==> config.mk <==
export PLATFORM = ihp-sg13g2
export DESIGN_NAME = branch_issue_queue
export DESIGN_NICKNAME = d
export VERILOG_FILES = /design/src/rtl/branch_issue_queue_pkg.sv /design/src/rtl/branch_issue_queue.sv
export SDC_FILE = /design/constraint.sdc
export NUM_CORES = 2
export LEC_CHECK = 0
export BUFFER_PORTS_ARGS = -buffer_cell sg13g2_buf_1
export CAP_MARGIN = 20
export CORE_UTILIZATION = 54
export CTS_BUF_LIST = sg13g2_buf_8 sg13g2_buf_16
export DETAILED_ROUTE_END_ITERATION = 7
export PLACE_DENSITY_LB_ADDON = 0.2
export SLEW_MARGIN = 10
export SYNTH_ARGS = -nofsm -noshare
export SYNTH_HDL_FRONTEND = slang
export SYNTH_SLANG_ARGS = --single-unit
==> constraint.sdc <==
create_clock -name clk_i -period 1.8 [get_ports clk_i]
set_clock_uncertainty 0.05 [all_clocks]
set_input_delay 0.54 -clock clk_i [delete_from_list [all_inputs] [get_ports clk_i]]
set_output_delay 0.54 -clock clk_i [all_outputs]
set_load 0.05 [all_outputs]
==> src/rtl/branch_issue_queue_pkg.sv <==
// ============================================================================
// branch_issue_queue_pkg : payload type carried by the branch issue queue
// Rev 1.0
// ============================================================================
`default_nettype none

package branch_issue_queue_pkg;

    typedef struct packed {
        logic [31:0] pc;
        logic [31:0] rs1_val;
        logic [31:0] rs2_val;
        logic [31:0] imm_val;
        logic [4:0]  rd_addr;
        logic [4:0]  ROB_tag;
        logic        branch;
        logic        jump;
        logic        took_branch;
    } branch_entry_t;

endpackage

`default_nettype wire

==> src/rtl/branch_issue_queue.sv <==
// ============================================================================
// branch_issue_queue : age-ordered reservation station feeding the branch unit
// Rev 1.0
// ============================================================================
`default_nettype none

module branch_issue_queue
    import branch_issue_queue_pkg::*;
#(
    parameter int DEPTH = 4,
    parameter int TAG_W = 5
) (
    input  logic                         clk_i,
    input  logic                         reset_ni,
    input  logic                         flush_i,
    input  logic                         disp_valid_i,
    output logic                         disp_ready_o,
    input  branch_entry_t                disp_data_i,
    input  logic [TAG_W-1:0]             disp_rs1_tag_i,
    input  logic [TAG_W-1:0]             disp_rs2_tag_i,
    input  logic                         disp_rs1_rdy_i,
    input  logic                         disp_rs2_rdy_i,
    input  logic                         cdb_valid_i,
    input  logic [TAG_W-1:0]             cdb_tag_i,
    input  logic [31:0]                  cdb_val_i,
    output logic                         issue_valid_o,
    input  logic                         issue_ready_i,
    output branch_entry_t                issue_data_o,
    output logic [$clog2(DEPTH+1)-1:0]   occupancy_o
);

    localparam int OCC_W = $clog2(DEPTH + 1);
    localparam int IDX_W = $clog2(DEPTH);
    localparam logic [OCC_W-1:0] FULL_OCC = OCC_W'(DEPTH);

    logic [DEPTH-1:0] valid;
    logic [DEPTH-1:0] rs1_rdy;
    logic [DEPTH-1:0] rs2_rdy;
    branch_entry_t    ent     [DEPTH];
    logic [TAG_W-1:0] rs1_tag [DEPTH];
    logic [TAG_W-1:0] rs2_tag [DEPTH];
    // older[i][j] = 1 : entry i was allocated before entry j
    logic [DEPTH-1:0] older   [DEPTH];
    logic [OCC_W-1:0] occ;

    logic [DEPTH-1:0] eligible;
    logic [DEPTH-1:0] sel;
    logic [IDX_W-1:0] alloc_idx;
    logic             disp_fire;
    logic             issue_fire;
    logic             cdb_live;
    branch_entry_t    new_ent;
    logic             new_rs1_rdy;
    logic             new_rs2_rdy;

    assign eligible      = valid & rs1_rdy & rs2_rdy;
    assign disp_ready_o  = !flush_i && (occ < FULL_OCC);
    assign disp_fire     = disp_valid_i && disp_ready_o;
    assign issue_valid_o = !flush_i && (|eligible);
    assign issue_fire    = issue_valid_o && issue_ready_i;
    assign cdb_live      = cdb_valid_i && !flush_i;
    assign occupancy_o   = occ;

    // Oldest eligible wins: an entry is blocked by any eligible entry older than it.
    always_comb begin
        sel = '0;
        for (int i = 0; i < DEPTH; i++) begin
            sel[i] = eligible[i];
            for (int k = 0; k < DEPTH; k++) begin
                if (eligible[k] && older[k][i]) begin
                    sel[i] = 1'b0;
                end
            end
        end
    end

    always_comb begin
        issue_data_o = '0;
        for (int i = 0; i < DEPTH; i++) begin
            if (sel[i]) begin
                issue_data_o = ent[i];
            end
        end
    end

    always_comb begin
        alloc_idx = '0;
        for (int i = DEPTH - 1; i >= 0; i--) begin
            if (!valid[i]) begin
                alloc_idx = IDX_W'(i);
            end
        end
    end

    // Ops without an rs2 (JALR and non-branch ops) mark rs2 ready at dispatch.
    always_comb begin
        new_ent     = disp_data_i;
        new_rs1_rdy = disp_rs1_rdy_i;
        new_rs2_rdy = disp_rs2_rdy_i || disp_data_i.jump || !disp_data_i.branch;
        if (!new_rs1_rdy && cdb_live && (cdb_tag_i == disp_rs1_tag_i)) begin
            new_ent.rs1_val = cdb_val_i;
            new_rs1_rdy     = 1'b1;
        end
        if (!new_rs2_rdy && cdb_live && (cdb_tag_i == disp_rs2_tag_i)) begin
            new_ent.rs2_val = cdb_val_i;
            new_rs2_rdy     = 1'b1;
        end
    end

    always_ff @(posedge clk_i or negedge reset_ni) begin
        if (!reset_ni) begin
            valid   <= '0;
            rs1_rdy <= '0;
            rs2_rdy <= '0;
            occ     <= '0;
            for (int i = 0; i < DEPTH; i++) begin
                ent[i]     <= '0;
                rs1_tag[i] <= '0;
                rs2_tag[i] <= '0;
                older[i]   <= '0;
            end
        end else if (flush_i) begin
            valid <= '0;
            occ   <= '0;
            for (int i = 0; i < DEPTH; i++) begin
                older[i] <= '0;
            end
        end else begin
            for (int i = 0; i < DEPTH; i++) begin
                if (valid[i] && !rs1_rdy[i] && cdb_valid_i && (rs1_tag[i] == cdb_tag_i)) begin
                    ent[i].rs1_val <= cdb_val_i;
                    rs1_rdy[i]     <= 1'b1;
                end
                if (valid[i] && !rs2_rdy[i] && cdb_valid_i && (rs2_tag[i] == cdb_tag_i)) begin
                    ent[i].rs2_val <= cdb_val_i;
                    rs2_rdy[i]     <= 1'b1;
                end
                if (issue_fire && sel[i]) begin
                    valid[i] <= 1'b0;
                end
            end
            if (disp_fire) begin
                valid[alloc_idx]   <= 1'b1;
                ent[alloc_idx]     <= new_ent;
                rs1_tag[alloc_idx] <= disp_rs1_tag_i;
                rs2_tag[alloc_idx] <= disp_rs2_tag_i;
                rs1_rdy[alloc_idx] <= new_rs1_rdy;
                rs2_rdy[alloc_idx] <= new_rs2_rdy;
                for (int k = 0; k < DEPTH; k++) begin
                    older[k][alloc_idx] <= valid[k];
                end
                older[alloc_idx] <= '0;
            end
            occ <= occ + OCC_W'(disp_fire) - OCC_W'(issue_fire);
        end
    end

endmodule

`default_nettype wire

Word-level counts from Yosys, hierarchy flattened
Cells that the tools add are included.
W data, S select, Z words.
{"block": "op_classes", "add_sub_neg": 2, "mul": 0, "div_mod_pow": 0, "order_cmp": 5, "n_eq_ne": 10, "n_shift": 0, "muxes": 93, "bitwise_logic": 7, "reduce_logical": 72}
{"op": "$mux W141", "count": 5}
{"op": "$mux W32", "count": 18}
{"op": "$bwmux W564", "count": 1}
{"op": "$mux W532", "count": 1}
{"op": "$demux W141 S2", "count": 1}
{"op": "$logic_and A1 B1 Y1", "count": 55}
{"op": "$eq A5 B5 Y1", "count": 10}
{"op": "$mux W1", "count": 43}
{"op": "$bwmux W20", "count": 2}
{"op": "$mux W16", "count": 2}
{"op": "$bwmux W4", "count": 6}
{"op": "$mux W4", "count": 5}
{"op": "$and A16 B16 Y16", "count": 1}
{"op": "$not A16 Y16", "count": 1}
{"op": "$logic_not A1 Y1", "count": 12}
{"op": "$demux W5 S2", "count": 1}
{"op": "$and A4 B4 Y4", "count": 2}
{"op": "$demux W4 S2", "count": 1}
{"op": "$mux W2", "count": 4}
{"op": "$mux W5", "count": 1}
{"op": "$or A4 B4 Y4", "count": 1}
{"op": "$reduce_or A4 Y1", "count": 1}
{"op": "$add A3 B1 Y3", "count": 1}
{"op": "$ge A3 B3 Y1 const B", "count": 1}
{"op": "other kinds (12)", "count": 13}
{"block": "totals", "ff_bits": 635, "latchBits": 0, "ram_bits": 0, "mem_bits_ro": 0, "inputBits": 196, "elab_cells": 241, "n_memories": 0}

Depth between registers and ports, before layout
{"block": "depth", "word_depth": 13, "mapped_depth": 12, "mapped_depth_nobuf": 6}

Least setup slack after synthesis
OpenSTA, ideal clock, no wires.
{"block": "synth_timing", "kind": "reg2out", "from": "register rs2_rdy[0]", "to": "output port issue_data_o[50] (netlist bit)", "arrival_time_ns": 1.570, "setup_slack_ns": -0.360, "path_stages_with_launch": 11, "path_buffers": 5, "cell_sequence": "dfrbpq_1 -> buf_8 -> and3_2 -> buf_8 -> nand3_1 -> a221oi_1 -> buf_8 -> buf_16 -> buf_8 -> nand3_1 -> a221oi_1"}
{"item": "start, declared", "line": "branch_issue_queue.sv:38", "rtl": "logic [DEPTH-1:0] rs2_rdy;"}
{"item": "start signal, assigned by index", "line": "branch_issue_queue.sv:148", "rtl": "rs2_rdy[alloc_idx] <= new_rs2_rdy;"}
{"item": "end, declared", "line": "branch_issue_queue.sv:28", "rtl": "output branch_entry_t issue_data_o,"}

==> results.ini <==
[cts]
cts_buffers=97
clk_latency_ps=340
cts_tree=done
htree_levels=4
root_buffer=buf_16
cts.clk_slew.worst_paths_ps=20
clockBufferDepth=3
clkSinkCount=635
ctsHoldBuffers=0

[die]
core_area_um2=109100
die_w_um=367.1
nWellTaps=0
die_area_um2=134800
fp.dieH_um=367.1
initial_core_util_pct=54.60
ios=342
rows=87

[timing]
maxSlewViolCount=0
tns_ps=-85830
layout_min_cycle_time_ps=2502
timing.final.ws_setup_ps=-701.9
min_period_over_period_pct=139.0
slew_headroom_pct=86.62
rsz0062_at_grt=true
fmax_ghz=0.3997
tightest_slew_ps=335.4
hold_viol=0
drv_fanout=1
finalSetupViolations=142

[grt]
antenna_found_initial=0
grt_usage_pct=14.01
grt-ovfl-total=0
grt_pass1_vias=29450
grt_max_degree=17
grt_pass1_wl_um=222000

[placement]
place_congestion=0.5392
numPortBuffers=341
dp_hpwl_um=113800

[worst_hold_path]
hp-class=reg -> reg

[finish]
num_antenna_cells=0
fin_util_pct=70.10
final.fill_count=4616
seq_area_um2=31120
nNetsFinal=4346
layout-drive-gt1-share_pct=19.96
multi_input_area_um2=21700
syn_to_final_growth_pct=28.39

[synthesis]
yosys_warnings=1
synthesis.area_um2=59550
synthDistinctLibCells=38
syn-num-nets=3413
synthTopCellsByCount=dfrbpq_1, a221oi_1, inv_1
yosysMostFrequentCell=dfrbpq_1
yosys.area.top_type=dfrbpq_1
avgSynthCellArea_um2=18.51
yosysSeqAreaShare_pct=52.24
synth_area_leaders=dfrbpq_1, a221oi_1, mux2_1
synth_flop_cell=dfrbpq_1
synth-seq-cells=635
synthCells=3217
synth_top_area_share_pct=52.24

[power_and_ir_drop]
p_per_area_nw_per_um2=576.2
vdd.ir_drop.worst_mv=17.30
leakage_nw=2813

[worst_setup_path]
worst_setup_path_end_kind=primary output
arrival_ps=1910
crit_type=reg -> out
startpoint_type=flop
cp.required_ps=1210
cp_max_fo=8

[drt]
ant_nets=0
dr_total_vias=28620
drt_pre_antenna_iters=5
post_drt_wl_per_cell_um=35.72
totalWireLength_um=148200
drc=0
drt_iter0_markers=2242
via_per_inst=6.897

[outcome]
status=finished with violations
violations=max-fanout violations, negative setup slack

[run]
max_cap_viol_count=0

[report_power, final]
group | switching [mW] | internal [mW]
combinational | 3.63 | 3.63
sequential | 1.12 | 23.5
clock | 4.25 | 7.91
[final timing paths]
kind / from / end / slack, ps / cells past startpoint
max in group asynchronous: reset_ni / ent[194]$_DFFE_PN0N_ / 660 / 5
setup / recovery: valid[0]$_DFF_PN0_ / issue_data_o[69] / -700 / 11
hold / removal: older[6]$_DFFE_PN0P_ / older[6]$_DFFE_PN0P_ / 240 / 2
setup reg to reg: valid[2]$_DFF_PN0_ / ent[53]$_DFFE_PN0N_ / 50 / 10
min in group asynchronous: reset_ni / ent[455]$_DFFE_PN0P_ / 490 / 2
hold reg to reg: older[6]$_DFFE_PN0P_ / older[6]$_DFFE_PN0P_ / 240 / 2
[layout make-up]
cell class	count	share of cell area [%]
Inverter	373	2.672
Clock buffer	98	5.814
Multi-Input combinational cell	1881	28.38
Timing Repair Buffer	1162	22.43
Sequential cell	635	40.70
[cells in the final DEF (no fill, tap or decap), types with 6 or more instances in the layout]
master	instances
nor3_1	210
buf_4	71
or4_1	6
nand2_1	95
nor2_1	226
nand3_1	294
nor3_2	7
o21ai_1	100
xnor2_1	34
buf_8	365
dfrbpq_1	628
buf_16	147
a221oi_1	398
inv_1	372
nor2b_1	7
buf_1	469
dfrbpq_2	7
buf_2	208
and2_1	145
a22oi_1	9
xor2_1	18
a21oi_1	6
mux2_1	274
[timing repair]
item	CTS	global route
setup buffers	35	25
gates resized for setup	135	43
pin swaps	179	76
setup endpoints to repair	143	177
[through the flow]
step | worst slack [ps] | instance area (um^2) | cells | hold slack, ps | total power [mW]
floorplan | -342.3 | 59580 | 3217 | 204.1 | 28.52
global placement | -414.1 | 70120 | 4003 | 215.8 | 31.38
detailed placement | -440.7 | 70120 | 4003 | 223.9 | 31.67
CTS | -704.4 | 76130 | 4135 | 235.0 | 43.95
global route | -821.2 | 76460 | 4149 | 248.3 | 45.30
finish | -701.9 | 76460 | 4149 | 238.1 | 44.05
[critical path, cell delays in order (launching register included)]
cell and delay (ps):
dfrbpq_1 180, and3_2 160, nand3_1 80, a221oi_1 150, buf_1 130, buf_8 130, buf_16 100, buf_2 80
nand3_1 90, a221oi_1 220, buf_2 160, buf_8 100
[flip-flops by register name, indices dropped and copies added, names as in the netlist]
signal	cells
ent	564
rs2_tag	20
rs1_rdy	4
valid	4
occupancy_o	3
rs2_rdy	4
rs1_tag	20
older	16
[logic make-up (layout without fill, tap and decap cells)]
kind of cell | after synthesis | after routing | synth area share [%]
AND/OR/NAND/NOR | 1037 | 1037 | 15.18
buffers and inverters | 701 | 1633 | 11.39
flip-flops | 635 | 635 | 52.24
AO/OA/AOI/OAI | 518 | 518 | 11.59
multiplexers | 274 | 274 | 8.348
XOR/XNOR | 52 | 52 | 1.267
[per-layer routing]
metal	wire length [um]	global-route usage (%)
Metal2	74250	34.00
Metal4	8936	0.9722
Metal5	70	0
Metal3	64950	22.20
No activity file was read; power rests on OpenSTA's default activity.
